==> src/rtl/pt2272_decoder.sv <==
// PT2272 receive decoder: classifies PWM pulse widths on the synchronized
// input, rebuilds tri-state words and latches data after two equal words.
module pt2272_decoder #(
  parameter int ALPHA_CYCLES = 16,
  parameter int ADDR_BITS    = 8,
  parameter int DATA_BITS    = 4
) (
  input  logic                   INPUT_CLK,
  input  logic                   RST,
  input  logic                   DIN,
  input  logic [2*ADDR_BITS-1:0] ADDR_SET,
  output logic [DATA_BITS-1:0]   DATA_OUT,
  output logic                   VT,
  output logic                   CODE_ERR
);

  localparam int NB = ADDR_BITS + DATA_BITS;
  localparam int CW = $clog2(64*ALPHA_CYCLES + 1);
  localparam int HW = $clog2(1024*ALPHA_CYCLES);
  localparam int BW = $clog2(NB + 1);

  localparam logic [CW-1:0] C_SMIN = CW'(2*ALPHA_CYCLES);
  localparam logic [CW-1:0] C_LMIN = CW'(8*ALPHA_CYCLES);
  localparam logic [CW-1:0] C_LMAX = CW'(16*ALPHA_CYCLES);
  localparam logic [CW-1:0] C_HERR = CW'(16*ALPHA_CYCLES + 1);
  localparam logic [CW-1:0] C_SYNC = CW'(64*ALPHA_CYCLES);
  localparam logic [HW-1:0] C_HOLD = HW'(1024*ALPHA_CYCLES - 1);
  localparam logic [BW-1:0] C_NB   = BW'(NB);

  typedef enum logic [1:0] {
    WAIT_SYNC, MEAS_HIGH, MEAS_LOW, EVAL
  } state_t;

  state_t              r_state;
  state_t              w_nstate;
  logic                r_sync1;
  logic                r_din_s;
  logic [CW-1:0]       r_wcnt;
  logic                r_hi_s;
  logic                r_hi_l;
  logic [BW-1:0]       r_bcnt;
  logic                r_half;
  logic                r_sym0;
  logic [2*NB-1:0]     r_word;
  logic                r_first_ok;
  logic [DATA_BITS-1:0] r_store;
  logic [DATA_BITS-1:0] r_data;
  logic                r_vt;
  logic [HW-1:0]       r_hold;

  logic                w_edge;
  logic                w_short;
  logic                w_long;
  logic                w_sync;
  logic                w_sym_s;
  logic                w_sym_l;
  logic                w_err;
  logic                w_start;
  logic                w_sym_first;
  logic                w_bit_done;
  logic                w_eval;
  logic                w_addr_ok;
  logic                w_data_ok;
  logic                w_good;
  logic [DATA_BITS-1:0] w_new;

  // w_edge flags the last cycle of the current din_s level
  assign w_edge  = r_sync1 ^ r_din_s;
  assign w_short = (r_wcnt >= C_SMIN) && (r_wcnt < C_LMIN);
  assign w_long  = (r_wcnt >= C_LMIN) && (r_wcnt <= C_LMAX);
  assign w_sync  = ~r_din_s & r_hi_s & (r_wcnt == C_SYNC);
  assign w_sym_s = r_hi_s & w_long;
  assign w_sym_l = r_hi_l & w_short;

  always_comb begin
    w_addr_ok = 1'b1;
    w_data_ok = 1'b1;
    w_new     = '0;
    for (int i = 0; i < ADDR_BITS; i++) begin
      if (r_word[2*i +: 2] != ADDR_SET[2*i +: 2]) w_addr_ok = 1'b0;
    end
    for (int j = 0; j < DATA_BITS; j++) begin
      w_new[j] = r_word[2*(ADDR_BITS+j)];
      if (r_word[2*(ADDR_BITS+j)+1] != r_word[2*(ADDR_BITS+j)])
        w_data_ok = 1'b0;
    end
  end

  assign w_good = (r_bcnt == C_NB) & ~r_half & w_addr_ok & w_data_ok;

  always_comb begin
    w_nstate    = r_state;
    w_err       = 1'b0;
    w_start     = 1'b0;
    w_sym_first = 1'b0;
    w_bit_done  = 1'b0;
    w_eval      = 1'b0;
    unique case (r_state)
      WAIT_SYNC: begin
        if (w_sync) begin
          w_nstate = MEAS_HIGH;
          w_start  = 1'b1;
        end
      end
      MEAS_HIGH: begin
        if (r_din_s) begin
          if (w_edge) begin
            if (w_short | w_long) w_nstate = MEAS_LOW;
            else                  w_err    = 1'b1;
          end else if (r_wcnt == C_HERR) begin
            w_err = 1'b1;
          end
        end
      end
      MEAS_LOW: begin
        if (w_sync) begin
          w_eval   = 1'b1;
          w_nstate = EVAL;
        end else if (!r_din_s) begin
          if (w_edge) begin
            if (w_sym_s | w_sym_l) begin
              w_nstate = MEAS_HIGH;
              if (!r_half)               w_sym_first = 1'b1;
              else if (r_sym0 & w_sym_s) w_err       = 1'b1;
              else if (r_bcnt == C_NB)   w_err       = 1'b1;
              else                       w_bit_done  = 1'b1;
            end else begin
              w_err = 1'b1;
            end
          end else if (!r_hi_s && r_wcnt == C_HERR) begin
            w_err = 1'b1;
          end
        end
      end
      EVAL: begin
        w_nstate = MEAS_HIGH;
        w_start  = 1'b1;
      end
    endcase
    if (w_err) w_nstate = WAIT_SYNC;
  end

  always_ff @(posedge INPUT_CLK or negedge RST) begin
    if (!RST) begin
      r_sync1 <= 1'b0;
      r_din_s <= 1'b0;
      r_wcnt  <= '0;
      r_hi_s  <= 1'b0;
      r_hi_l  <= 1'b0;
      r_state <= WAIT_SYNC;
      r_bcnt  <= '0;
      r_half  <= 1'b0;
      r_sym0  <= 1'b0;
      r_word  <= '0;
    end else begin
      r_sync1 <= DIN;
      r_din_s <= r_sync1;
      if (w_edge)                r_wcnt <= CW'(1);
      else if (r_wcnt != C_SYNC) r_wcnt <= r_wcnt + 1'b1;
      // a consumed sync clears the short-high mark so a long idle low
      // cannot declare a second sync
      if (r_din_s & w_edge) begin
        r_hi_s <= w_short;
        r_hi_l <= w_long;
      end else if (w_sync) begin
        r_hi_s <= 1'b0;
      end
      r_state <= w_nstate;
      if (w_start) begin
        r_bcnt <= '0;
        r_half <= 1'b0;
      end
      if (w_sym_first) begin
        r_half <= 1'b1;
        r_sym0 <= w_sym_l;
      end
      if (w_bit_done) begin
        r_half <= 1'b0;
        r_bcnt <= r_bcnt + 1'b1;
        r_word <= {r_sym0, w_sym_l, r_word[2*NB-1:2]};
      end
    end
  end

  always_ff @(posedge INPUT_CLK or negedge RST) begin
    if (!RST) begin
      r_first_ok <= 1'b0;
      r_store    <= '0;
      r_data     <= '0;
      r_vt       <= 1'b0;
      r_hold     <= '0;
    end else begin
      if (r_vt) begin
        if (r_hold == C_HOLD) begin
          r_vt   <= 1'b0;
          r_hold <= '0;
        end else begin
          r_hold <= r_hold + 1'b1;
        end
      end
      if (w_err) r_first_ok <= 1'b0;
      if (w_eval) begin
        if (w_good) begin
          r_store    <= w_new;
          r_first_ok <= 1'b1;
          if (r_first_ok && r_store == w_new) begin
            r_data <= w_new;
            r_vt   <= 1'b1;
            r_hold <= '0;
          end
        end else begin
          r_first_ok <= 1'b0;
        end
      end
    end
  end

  assign DATA_OUT = r_data;
  assign VT       = r_vt;
  assign CODE_ERR = w_err | (w_eval & ~w_good);

endmodule

==> config.mk <==
export PLATFORM = asap7
export DESIGN_NAME = pt2272_decoder
export DESIGN_NICKNAME = d
export VERILOG_FILES = /design/src/rtl/pt2272_decoder.sv
export SDC_FILE = /design/constraint.sdc
export NUM_CORES = 1
export LEC_CHECK = 0
export BUFFER_PORTS_ARGS = -buffer_cell BUFx2_ASAP7_75t_R
export CAP_MARGIN = 20
export CORE_MARGIN = 1.2
export CORE_UTILIZATION = 55
export CORNER = TC
export DETAILED_ROUTE_END_ITERATION = 12
export PLACE_DENSITY = 0.78
export SETUP_SLACK_MARGIN = 20.0
export SKIP_LAST_GASP = 1
export SYNTH_ARGS = -nofsm -noshare
export SYNTH_HDL_FRONTEND = slang
export SYNTH_SLANG_ARGS = --single-unit
==> constraint.sdc <==
# times in ps, capacitances in fF
create_clock -name INPUT_CLK -period 340 [get_ports INPUT_CLK]
set_input_delay 0 -clock INPUT_CLK [delete_from_list [all_inputs] [get_ports INPUT_CLK]]
set_output_delay 0 -clock INPUT_CLK [all_outputs]
set_load 2 [all_outputs]
======== Word level (Yosys, flattened, before mapping) ========
Cells that the tools add are included.
storage, ports and cells
  flip-flop bits (word level) ............. 71
  bits of input ports ..................... 19
  logic and storage cells ................. 155
operators by class
  add/sub/neg operators ................... 3
  $lt $le $gt $ge ......................... 4
  eq/ne operators ......................... 28
  muxes and demuxes ....................... 74
  bitwise logic cells ..................... 17
  reductions and logical operators ........ 14
operators by type and width
  cell                   number
  $mux 14                5
  $mux 1                 53
  $mux 11                2
  $mux 2                 9
  $ne 2x2->1             8
  $add 14x1->14 const B  1
  $eq 14x14->1 const B   1
  $ne 3x3->1 const B     4
  $ne 4x4->1 const B     3
  $add 11x1->11 const B  1
  $eq 11x11->1 const B   1
  $eq 11x9->1 const B    1
  $ge 11x6->1 const B    1
  $ge 11x8->1 const B    1
  $le 11x9->1 const B    1
  $lt 11x8->1 const B    1
  $ne 11x11->1 const B   1
  $and 1x1->1            10
  $mux 4                 2
  $pmux 2 s4             1
  $reduce_bool 2->1      4
  $reduce_and 7->1       1
  $add 4x1->4 const B    1
  $eq 2x2->1 const B     2
  other kinds (14)       25

======== Longest topological paths before layout ========
Gate-level depths: netlist of the first run.
  depth in word-level cells ............... 14
  gate-level depth with buffers ........... 10

======== Least setup slack after synthesis of the first run ========
No wires, ideal clock.
  path kind ............................... reg2reg
  start point ............................. register r_hold[0]
  end point ............................... register r_hold[13]
  library setup time ...................... 25.0 ps
  data arrival time ....................... 339.3 ps
  required time ........................... 315.0 ps
  path slack .............................. -24.3 ps
  stages on the path, launching flop included .. 8
  buffers on the path ..................... 0
  clock period less this slack ............ 364.3 ps
  cells stage by stage .................... DFFASRHQNx1 > OR5x1 > OR4x1 > OR3x1 > OR3x1 > OR2x2 > OA21x2 > NOR3x2
on the way
  longest elaborated chain between the ends .. 6
ends and longest elaborated chain
  what                                                  line      RTL
  start, declared                                       49        logic [HW-1:0] r_hold;
  start signal, assigned                                198       r_hold <= r_hold + 1'b1;
  $add 14x1->14 / $eq 14x14->1 (equally long branches)  198, 194
  $mux 14 (*)                                           194       if (r_hold == C_HOLD) begin
  $mux 14 (*)                                           193       if (r_vt) begin
  $mux 14                                               206       if (r_first_ok && r_store == w_new) begin
  $mux 14                                               203       if (w_good) begin
  $mux 14 (*)                                           202       if (w_eval) begin
Mark *: on every way between the ends. The rest lies on a longest branch, timed or not.
A chain may end at the register's enable or synchronous reset.

======== Worst setup path after layout of the first run ========
  start point ............................. register r_wcnt[9]
  end point ............................... output port CODE_ERR
on the way
  longest elaborated chain between the ends .. 12
ends and longest elaborated chain
  what                                               line  RTL
  start, declared                                    38    logic [CW-1:0] r_wcnt;
  start signal, assigned                             159   else if (r_wcnt != C_SYNC) r_wcnt <= r_wcnt + 1'b1;
  $ge 11x8->1 / $le 11x9->1 (equally long branches)  70    assign w_long = (r_wcnt >= C_LMIN) && (r_wcnt <= C_LMAX);
  $logic_and 1x1->1                                  70
  $and 1x1->1                                        72    assign w_sym_s = r_hi_s & w_long;
  $and 1x1->1                                        124   else if (r_sym0 & w_sym_s) w_err = 1'b1;
  $mux 1                                             124
  $mux 1                                             123   if (!r_half) w_sym_first = 1'b1;
  $mux 1                                             121   if (w_sym_s | w_sym_l) begin
  $mux 1                                             120   if (w_edge) begin
  $mux 1                                             119   end else if (!r_din_s) begin
  $mux 1                                             116   if (w_sync) begin
  $pmux 1 s2                                         98    unique case (r_state)
  $or 1x1->1 (*)                                     220   assign CODE_ERR = w_err | (w_eval & ~w_good);
  end, declared                                      14    output logic CODE_ERR
Marked as above.

==> results of run 1 <==
[stage by stage]
stage / util [%] / instance area [sq um]
after floorplan: - / 60.3
after global placement: 65.2 / 65.8
after detailed placement: 65.2 / 65.8
after CTS: 70.1 / 70.7
after global routing: 72.9 / 73.5
final: 72.9 / 73.5
[Yosys cell counts (3+ instances only)]
library cell,n
XNOR2x2,15
AND3x1,13
AND5x1,3
AOI22x1,3
OA21x2,27
NAND2x1,36
AO21x1,8
OAI21x1,12
AND4x1,8
BUFx2,12
AOI21x1,19
OR2x2,6
NOR3x1,3
AND2x2,31
DFFASRHQNx1,71
NOR2x1,18
XOR2x2,11
INVx1,30
OR3x1,18
OR5x1,6
BUFx3,3
OR4x1,8
[state kept, by name, summed over array words and instances (netlist names), 2 cells and up]
| name | cells |
|---|---|
| r_bcnt | 4 |
| r_wcnt | 11 |
| r_store | 4 |
| r_hold | 14 |
| r_word | 24 |
| r_state | 2 |
| DATA_OUT | 4 |
[final cells by class]
type / instances / area share [%]
multi-input cells: 256 / 38.5
inverters: 30 / 1.78
clock inverters: 4 / 0.436
flip-flops and latches: 71 / 36.6
tie cells: 71 / 4.22
clock buffers: 12 / 1.55
well taps: 74 / 2.93
repair buffers: 106 / 14.0
[report_power, final]
part	switching, mW	leakage, nW	internal (mW)	total (mW)
Sequential	0.00257	11.0	0.155	0.158
Clock	0.0906	1.65	0.0593	0.150
Combinational	0.0303	56.4	0.0281	0.0584
[logic make-up (layout without fill, tap and decap cells)]
kind of cell | count (synthesis) | count (layout) | synth area share [%]
compound gates | 77 | 77 | 15.5
other cells | 1 | 71 | 0.0769
xor+xnor | 27 | 27 | 7.64
buf+inv | 45 | 152 | 4.31
flops | 71 | 71 | 47.3
simple gates | 152 | 152 | 25.1
[tightest hold or removal path: stages]
cell	delay [ps]
BUFx2	13
BUFx2	16
BUFx2	16
BUFx2	17
BUFx6f	14
BUFx8	34
[path summary, 6_finish.rpt]
kind                            startpoint   endpoint  slack [ps]  depth (start not counted)
worst min-delay path                   RST  r_hold[1]           7                          6
worst max-delay path             r_wcnt[9]   CODE_ERR         -12                          8
worst max register to register   r_wcnt[1]  r_hold[9]         -12                         12
min in group INPUT_CLK                 DIN    r_sync1          16                          6
worst min register to register   r_word[7]  r_word[5]          57                          1
max in group asynchronous              RST  r_word[1]         272                          6
[what timing repair did]
item	CTS	global route
pin swaps	14	20
hold endpoints to repair	72	7
setup buffers	17	17
gates cloned	6	1
setup endpoints to repair	35	50
hold buffers	8	1
[routing by layer]
layer,wire length [um],global-route usage [%]
M6,0,0
M4,88,2.09
M5,24,2.30
M7,0,0
M3,574,17.1
M2,390,18.6
==> reports/metrics.yaml, run 1 <==
status: "complete, but fails checks"
violations: "negative setup slack"
fin_nets: 564
die-area_sq_um: 158
final_cell_mix: "DFFASRHQNx1 (71), TIEHIx1 (71), BUFx3 (58), BUFx2 (41)"
vdd_drop_max_mv: 2.37
cts_tree: "done"
dp_cells: 558
hold_class: "input port to asynchronous set/reset pin"
maxCapViolCount: 0
finalSetupViolCount: 32
setup_tns_ps: -213
avgSynthCellArea_sq_um: 0.152
drc: 0
clock_tree.buffer_depth: 2
postSynthCellCount: 373
netlist_area_sq_um: 56.8
path_buf_inv: 1
numCtsBuffers: 9
p_total_mw: 0.366
synth_top_area_cell: "DFFASRHQNx1"
ys_warn_count: 1
die_x_um: 12.6
path_cells: "NAND2x1 -> OR3x1 -> OR3x1 -> OA211x2 -> AO211x2 -> OA21x2 -> OAI21x1 -> BUFx3"
wl_per_cell_um: 1.73
insertion_delay_ps: 66
rsz0062_at_grt: "yes"
initial_core_util_pct: 56.4
grt_pass1_wl_um: 1740
diodes: 0
place_ws_ps: 4.31
slowest_delay_ps: 81
clk_pin_slew_worst_paths_ps: 37
core_area_sq_um: 101
clock-root-buffer: "BUFx2"
globalRouteOverflowTotal: 0
io_pins: 25
cp.required_ps: 340
ys_seq_elements: 71
fmax_mhz: 2840
synthArstFlopShare_pct: 100
ant_nets: 0
fin_crit_ps: 352
rows: 37
finalMaxSlewViolations: 0
htree_levels: 3
power_density_nw_per_um2: 4980
fillerInstances: 476
leakage_nw: 69.1
dpl.hpwl_um: 690
drtIter0Drc: 125
path_class: "flop to output pin"
crit_slowest_cell: "DFFASRHQNx1"
drt-pass1-iter-count: 4
grtUsageTotal_pct: 8.23
maxSlewHeadroom_pct: 53.4
path_max_fanout: 4
gp_congestion: 0.570
worstPathArrival_ps: 352
cp-start-kind: "flop"
synthTopCellsByArea: "DFFASRHQNx1 (47%), NAND2x1 (5.5%), OA21x2 (4.8%)"
via_per_inst: 6.51
skew_ps: 6.74
setup_slack_ps: -12.4
ys_types: 32
drive_gt1_share_pct: 42.2
grt_pass1_vias: 3789
ys.flop_type: "DFFASRHQNx1"
synth_top_cell_area_share_pct: 47.3
hold_ws_ps: 6.95
syn_to_final_growth_pct: 29.4
cts.sinks: 71
register_area_sq_um: 26.9
crit_family: "compound AO/OA/AOI/OAI gates"
grt_max_degree: 72
multi_input_area_sq_um: 28.3
layout.cells.non_filler: 624
seq_area_frac_synth_pct: 47.3
final-hold-violation-count: 0
vias: 4064
period_share_pct: 104
timing.critical_path.mode_cell: "OR3x1"
portBuffers: 24
die_h_um: 12.6
worst_pin_slew_ps: 149
cp-end-kind: "output pin"
wl_um: 1080
No activity file was read; power rests on OpenSTA's default activity.
==> run 2, diff against run 1 <==
Settings changed: CORE_MARGIN 1.2 to default, SETUP_SLACK_MARGIN 20.0 to 50.0.
==> run 2 against run 1 <==
  * Largest power group unchanged
  * Cell count increased by 1.4%
  * Critical path depth rose by 3
  * Hold slack improved by 4.6 ps
  * Via count rose by 2.3%
  * Clock power down 5%
  * Cell area grew 2.8%
  * Sequential power barely moved
  * Fmax grew 1.0%
  * The run still ends with negative setup slack unresolved
  * Global-route usage grew 1.3 points
  * Total power fell by 2.9%
==> reports/metrics.yaml, run 2 (synthesis results as in run 1) <==
drive_gt1_share_pct: 43.5  # +1.3 points
top_layer_used: "M5"
cp-start-kind: "flop"
power_density_nw_per_um2: 4700  # -5.6%
wl_per_cell_um: 1.76  # +1.9%
register_area_sq_um: 26.9  # unchanged
ant_nets: 0  # unchanged
diodes: 0  # unchanged
gp_congestion: 0.564  # -0.98%
status: "complete, but fails checks"
drtIter0Drc: 94  # -25%
drc: 0  # unchanged
grt_max_degree: 72  # unchanged
finalSetupViolCount: 23  # -28%
swShare_pct: 31.8  # -1.9 points
clock-root-buffer: "BUFx2"
fin_nets: 573  # +1.6%
insertion_delay_ps: 65  # about the same
die_h_um: 12.2  # -3.2%
core_area_sq_um: 101  # unchanged
largest_register_ffs: 24  # unchanged
worst_pin_slew_ps: 123  # -26.0 ps
rows: 37  # unchanged
grt_pass1_vias: 3861  # +1.9%
path_class: "flop to flop"
drt-pass1-iter-count: 3  # -1
violations: "negative setup slack"
die_x_um: 12.2  # -3.2%
path_max_fanout: 6  # +2
vias: 4156  # +2.3%
cts.sinks: 71  # unchanged
p_int_mw: 0.242  # -0.13%
syn_to_final_growth_pct: 33.0
worstPathArrival_ps: 395  # +43 ps
fmax_mhz: 2870  # +1.0%
cp-end-kind: "flop"
hold_class: "input port to asynchronous set/reset pin"
htree_levels: 3  # unchanged
numCtsBuffers: 9  # unchanged
wl_um: 1110  # +3.3%
dpl.hpwl_um: 706  # +2.3%
rsz0062_at_grt: "yes"
leakage_nw: 74.9  # +8.4%
clock_tree.buffer_depth: 2  # unchanged
largest-register: "r_word"
maxSlewHeadroom_pct: 61.6  # +8.1 points
globalRouteOverflowTotal: 0  # unchanged
final_cell_mix: "DFFASRHQNx1 (71), TIEHIx1 (71), BUFx3 (64), BUFx2 (45), NAND2x1 (30)"
grt_pass1_wl_um: 1830  # +5.5%
power_frac_seq_pct: 44.4  # +1.3 points
top_regs: "r_word x24, r_hold x14, r_wcnt x11"
place_ws_ps: 7.56  # +3.25 ps
cts_tree: "done"
switchingPower_mw: 0.113  # -8.4%
hold_ws_ps: 11.6  # +4.64 ps
period_share_pct: 103  # -1.0 points
wl_m2_um: 386  # -1.0%
p_comb_share_pct: 15.8  # -0.2 points
portBuffers: 24  # unchanged
clkPwrFrac_pct: 39.8  # -1.2 points
skew_ps: 5.70  # -1.04 ps
cp.required_ps: 386  # +46 ps
final-hold-violation-count: 0  # unchanged
vdd_drop_max_mv: 2.14  # -9.7%
via_per_inst: 6.57  # +0.81%
initial_core_util_pct: 56.4  # unchanged
die-area_sq_um: 148  # -6.3%
dr_wl_m4_um: 113  # +28%
io_pins: 25  # unchanged
maxCapViolCount: 0  # unchanged
m3_length_um: 588  # +2.4%
fin_crit_ps: 349  # -3.51 ps
clk_pin_slew_worst_paths_ps: 33  # -5 ps
multi_input_area_sq_um: 29.6  # +4.3%
setup_slack_ps: -8.85  # +3.51 ps
grtUsageTotal_pct: 9.56  # +1.3 points
finalMaxSlewViolations: 0  # unchanged
fillerInstances: 450  # -5.5%
==> run 2: changes by cell type in the layout (fill, tap and decap cells not counted), moves of 2 or more <==
cell | previous run | this run
BUFx3 | 58 | 64
INVx1 | 30 | 27
BUFx8 | 1 | 3
BUFx2 | 41 | 45
INVx2 | 0 | 2
INVx3 | 3 | 1
AND2x2 | 30 | 10
AND2x4 | 1 | 21
==> run 2: power by group through the flow <==
| stage | clock network (mW) | registers, mW | logic (mW) |
|---|---|---|---|
| 2_1_floorplan | 0 | 0.164 | 0.0271 |
| 3_3_place_gp | 0 | 0.164 | 0.0396 |
| 3_5_place_dp | 0 | 0.164 | 0.0401 |
| 4_1_cts | 0.143 | 0.158 | 0.0536 |
| 5_1_grt | 0.153 | 0.158 | 0.0588 |
| 6_report | 0.142 | 0.158 | 0.0561 |
==> run 2: final timing paths <==
kind	start	to	slack [ps]	depth (start not counted)
max in group asynchronous	RST	DATA_OUT[0]	277	6
worst max-delay path	r_wcnt[6]	r_word[3]	-9	11
worst min register to register	r_word[3]	r_word[1]	61	1
min in group INPUT_CLK	DIN	r_sync1	15	6
worst min-delay path	RST	r_bcnt[0]	12	6
worst max register to register	r_wcnt[6]	r_word[3]	-9	11
==> run 2: repair_timing <==
action                                  CTS  global route
setup buffers                            37             8
endpoints found under the setup margin   59            59
gates cloned                              6             0
pin swaps                                23            17
hold endpoints to repair                 72            19
hold buffers                              8             1
==> run 2: layout make-up <==
| class | count | area share (%) |
|---|---|---|
| repair buffers | 114 | 14.7 |
| tie cells | 71 | 4.11 |
| clock buffers | 16 | 1.81 |
| flip-flops and latches | 71 | 35.6 |
| multi-input cells | 257 | 39.1 |
| well taps | 74 | 2.85 |
| inverters | 30 | 1.81 |
==> run 2: through the flow <==
stage          util [%]  cell area (sq um)  total power, mW  instances  setup TNS [ps]
2_1_floorplan         -               62.0            0.191        443           -26.7
3_3_place_gp       66.5               67.1            0.204        557               0
3_5_place_dp       66.5               67.1            0.205        557               0
4_1_cts            74.0               74.6            0.354        624           -22.5
5_1_grt            75.0               75.6            0.369        633            -373
6_report           75.0               75.6            0.355        633            -140
==> run 2: critical path: stages (launching register included) <==
cell and delay, ps:
DFFASRHQNx1 70, AND4x1 30, NAND2x2 22, BUFx3 23, OA21x2 26, BUFx3 20, OAI21x1 15, OR3x2 45
BUFx6f 26, BUFx12f 21, AND2x4 19, AOI21x1 11
==> run 2: metal layers <==
metal  GRT usage (%)  vias to the layer above
M6                 0                        0
M2              21.3                     2313
M3              20.3                      263
M7                 0                        -
M5              2.64                        0
M1                 -                     1551
M4              2.58                       29
==> run 3, diff against run 2 <==
Settings changed: ABC_AREA from default to 1.
==> run 3 against run 2 <==
  * The run still ends with negative setup slack unresolved
  * Cell area fell by 0.23%
  * Worst setup slack got worse by 3.4 ps
  * Die area rose by 2.6%
  * Fmax fell by 0.97%
  * Area after synthesis rose by 3.2%
  * Sequential power barely moved
  * Synthesized cell count rose by 13%
  * Register-to-register slack got worse by 3 ps
  * Global-route usage fell by 0.63 points
  * Largest power group unchanged
==> reports/metrics.yaml, run 3 <==
maxCapViolCount: 0  # unchanged
wl_um: 1050  # -5.6%
register_area_sq_um: 26.9  # unchanged
fin_nets: 609  # +6.3%
globalRouteOverflowTotal: 0  # unchanged
postSynthCellCount: 420  # +13%
worstPathArrival_ps: 398  # +3 ps
power_frac_seq_pct: 49.2  # +4.8 points
synthArstFlopShare_pct: 100  # unchanged
insertion_delay_ps: 63  # -2 ps
violations: "negative setup slack"
status: "complete, but fails checks"
ys_top_cells_by_count: "DFFASRHQNx1 (71), INVx1 (63), NOR2x1 (61)"
synth_top_cell_area_share_pct: 45.9  # -1.4 points
grt_pass1_wl_um: 1790  # -2.6%
io_pins: 25  # unchanged
htree_levels: 3  # unchanged
dpl-instance-area_sq_um: 66.8  # -0.39%
syn_to_final_growth_pct: 28.7
clkPwrFrac_pct: 37.6  # -2.2 points
p_int_mw: 0.214  # -11%
synth_top_area_cell: "DFFASRHQNx1"
seq_area_frac_synth_pct: 45.9  # -1.4 points
fin_crit_ps: 352  # +3.40 ps
path_max_fanout: 6  # unchanged
cp-end-kind: "flop"
final-hold-violation-count: 0  # unchanged
ys_warn_count: 1  # unchanged
clock-root-buffer: "BUFx2"
ys_seq_elements: 71  # unchanged
ant_nets: 0  # unchanged
clock_tree.buffer_depth: 2  # unchanged
cts_tree: "done"
multi_input_area_sq_um: 29.5  # -0.20%
rows: 37  # unchanged
dpl.hpwl_um: 719  # +1.9%
p_comb_share_pct: 13.3  # -2.5 points
path_class: "flop to flop"
portBuffers: 24  # unchanged
ys_types: 37  # +16%
numCtsBuffers: 9  # unchanged
swShare_pct: 33.1  # +1.2 points
wl_per_cell_um: 1.57  # -11%
drtIter0Drc: 70  # -26%
largest-register: "r_word"
hold_class: "input port to asynchronous set/reset pin"
fillerInstances: 505  # +12%
netlist_area_sq_um: 58.6  # +3.2%
switchingPower_mw: 0.106  # -6.3%
rrSetupSlack_ps: -12  # -3 ps
dr_wl_m4_um: 103  # -8.8%
initial_core_util_pct: 57.2  # +0.86 points
drive_gt1_share_pct: 33.3  # -10 points
avgSynthCellArea_sq_um: 0.140  # -8.4%
setup_slack_ps: -12.2  # -3.40 ps
maxSlewHeadroom_pct: 29.0  # -33 points
finalMaxSlewViolations: 0  # unchanged
final_util_pct: 73.6  # -1.4 points
die_h_um: 12.3  # +1.3%
wl_m2_um: 380  # -1.6%
leakage_nw: 68.2  # -9.0%
vdd_drop_max_mv: 2.50  # +17%
via_per_inst: 6.29  # -4.2%
worst_pin_slew_ps: 227  # +104 ps
rsz0062_at_grt: "yes"
top_regs: "r_word x24, r_hold x14, r_wcnt x11"
place_ws_ps: 10.7  # +3.10 ps
cp-start-kind: "flop"
finalInstanceArea_sq_um: 75.5  # -0.23%
fmax_mhz: 2840  # -0.97%
m3_length_um: 543  # -7.7%
diodes: 0  # unchanged
final_cell_mix: "DFFASRHQNx1 (71), TIEHIx1 (71), INVx1 (61)"
core_area_sq_um: 102  # +1.6%
die-area_sq_um: 152  # +2.6%
clk_pin_slew_worst_paths_ps: 32  # about the same
dp_cells: 601  # +7.9%
period_share_pct: 104  # +1.0 points
vias: 4201  # +1.1%
synthTopCellsByArea: "DFFASRHQNx1 (46%), NOR2x1 (9.1%), NAND2x1 (6.6%)"
ys.flop_type: "DFFASRHQNx1"
grtUsageTotal_pct: 8.93  # -0.63 points
skew_ps: 5.39  # -0.309 ps
largest_register_ffs: 24  # unchanged
finalSetupViolCount: 28  # +22%
die_x_um: 12.3  # +1.3%
drc: 0  # unchanged
power_density_nw_per_um2: 4250  # -9.6%
gp_congestion: 0.548  # -2.9%
grt_pass1_vias: 4029  # +4.4%
grt_max_degree: 72  # unchanged
cp.required_ps: 386  # about the same
cts.sinks: 71  # unchanged
drt-pass1-iter-count: 3  # unchanged
layout.cells.non_filler: 668  # +5.5%
yosysMostFrequentCell: "DFFASRHQNx1"
==> run 3: cell count changes in the layout (fill, tap and decap cells not counted), moves of 10 or more <==
cell / delta
INVx1: +34
OA21x2: -13
NOR2x1: +27
BUFx3: -20
AO21x1: +27
AND2x4: -20
AND3x1: +10
NOR2x2: +18
==> run 3: final cells by class <==
cell class / instances / share of cell area, %
multi-input cells: 273 / 39.1
flip-flops and latches: 71 / 35.7
repair buffers: 95 / 12.5
inverters: 68 / 4.23
tie cells: 71 / 4.12
well taps: 74 / 2.86
clock buffers: 14 / 1.35
clock inverters: 1 / 0.0966
repair inverters: 1 / 0.0966
==> run 3: path summary, 6_finish.rpt <==
check / startpoint / end / cells past startpoint
worst max-delay path: r_wcnt[9] / r_word[11] / 13
worst min-delay path: RST / r_bcnt[0] / 4
worst max register to register: r_wcnt[9] / r_word[11] / 13
worst min register to register: DATA_OUT[2] / DATA_OUT[2] / 1
max in group asynchronous: RST / r_word[17] / 4
min in group INPUT_CLK: DIN / r_sync1 / 6
==> run 3: logic make-up (layout without fill, tap and decap cells) <==
kind of cell    Yosys count  count (layout)  synth area share (%)
flops                    71              71                  45.9
compound gates           87              87                  15.8
xor+xnor                 15              15                  4.10
buf+inv                  75             179                  6.86
other cells               1              71                0.0746
simple gates            171             171                  27.3
==> run 3: power by group through the flow <==
| stage | combinational [mW] | clock (mW) | sequential (mW) |
|---|---|---|---|
| after floorplan | 0.0229 | 0 | 0.164 |
| after global placement | 0.0382 | 0 | 0.163 |
| after detailed placement | 0.0385 | 0 | 0.163 |
| after CTS | 0.0417 | 0.122 | 0.158 |
| after global routing | 0.0453 | 0.129 | 0.158 |
| final | 0.0426 | 0.120 | 0.158 |
==> run 3: repair_timing <==
item	CTS	global route
gates cloned	6	0
endpoints found under the hold margin	72	9
pin swaps	23	13
setup buffers	30	9
resized for setup	42	16
endpoints found under the setup margin	59	59
hold buffers	6	1
==> run 3: metrics by stage <==
step	TNS, ps	power [mW]	hold WS, ps
finish	-193	0.321	7.47
global route	-484	0.332	9.90
CTS	-216	0.321	0.797
detailed placement	0	0.202	5.49
global placement	0	0.201	5.51
floorplan	0	0.187	-21.2
==> run 3: per-layer routing <==
layer / global-route usage, % / vias to the layer above / share of wire [%]
M7: 0 / - / 0
M6: 0 / 0 / 0
M5: 2.43 / 0 / 2.3
M4: 2.54 / 26 / 9.8
M3: 18.4 / 221 / 52
M2: 20.5 / 2337 / 36
M1: - / 1617 / -
==> run 3: worst max-delay path: stages (launching register included) <==
cell         delay (ps)
DFFASRHQNx1          66
BUFx3                23
NAND2x1              12
NOR2x2               15
INVx2                10
OAI21x1              20
NAND2x1              17
BUFx3                22
AND2x4               19
OR3x2                49
BUFx6f               25
BUFx12f              20
NAND2x2              10
OA21x2               24
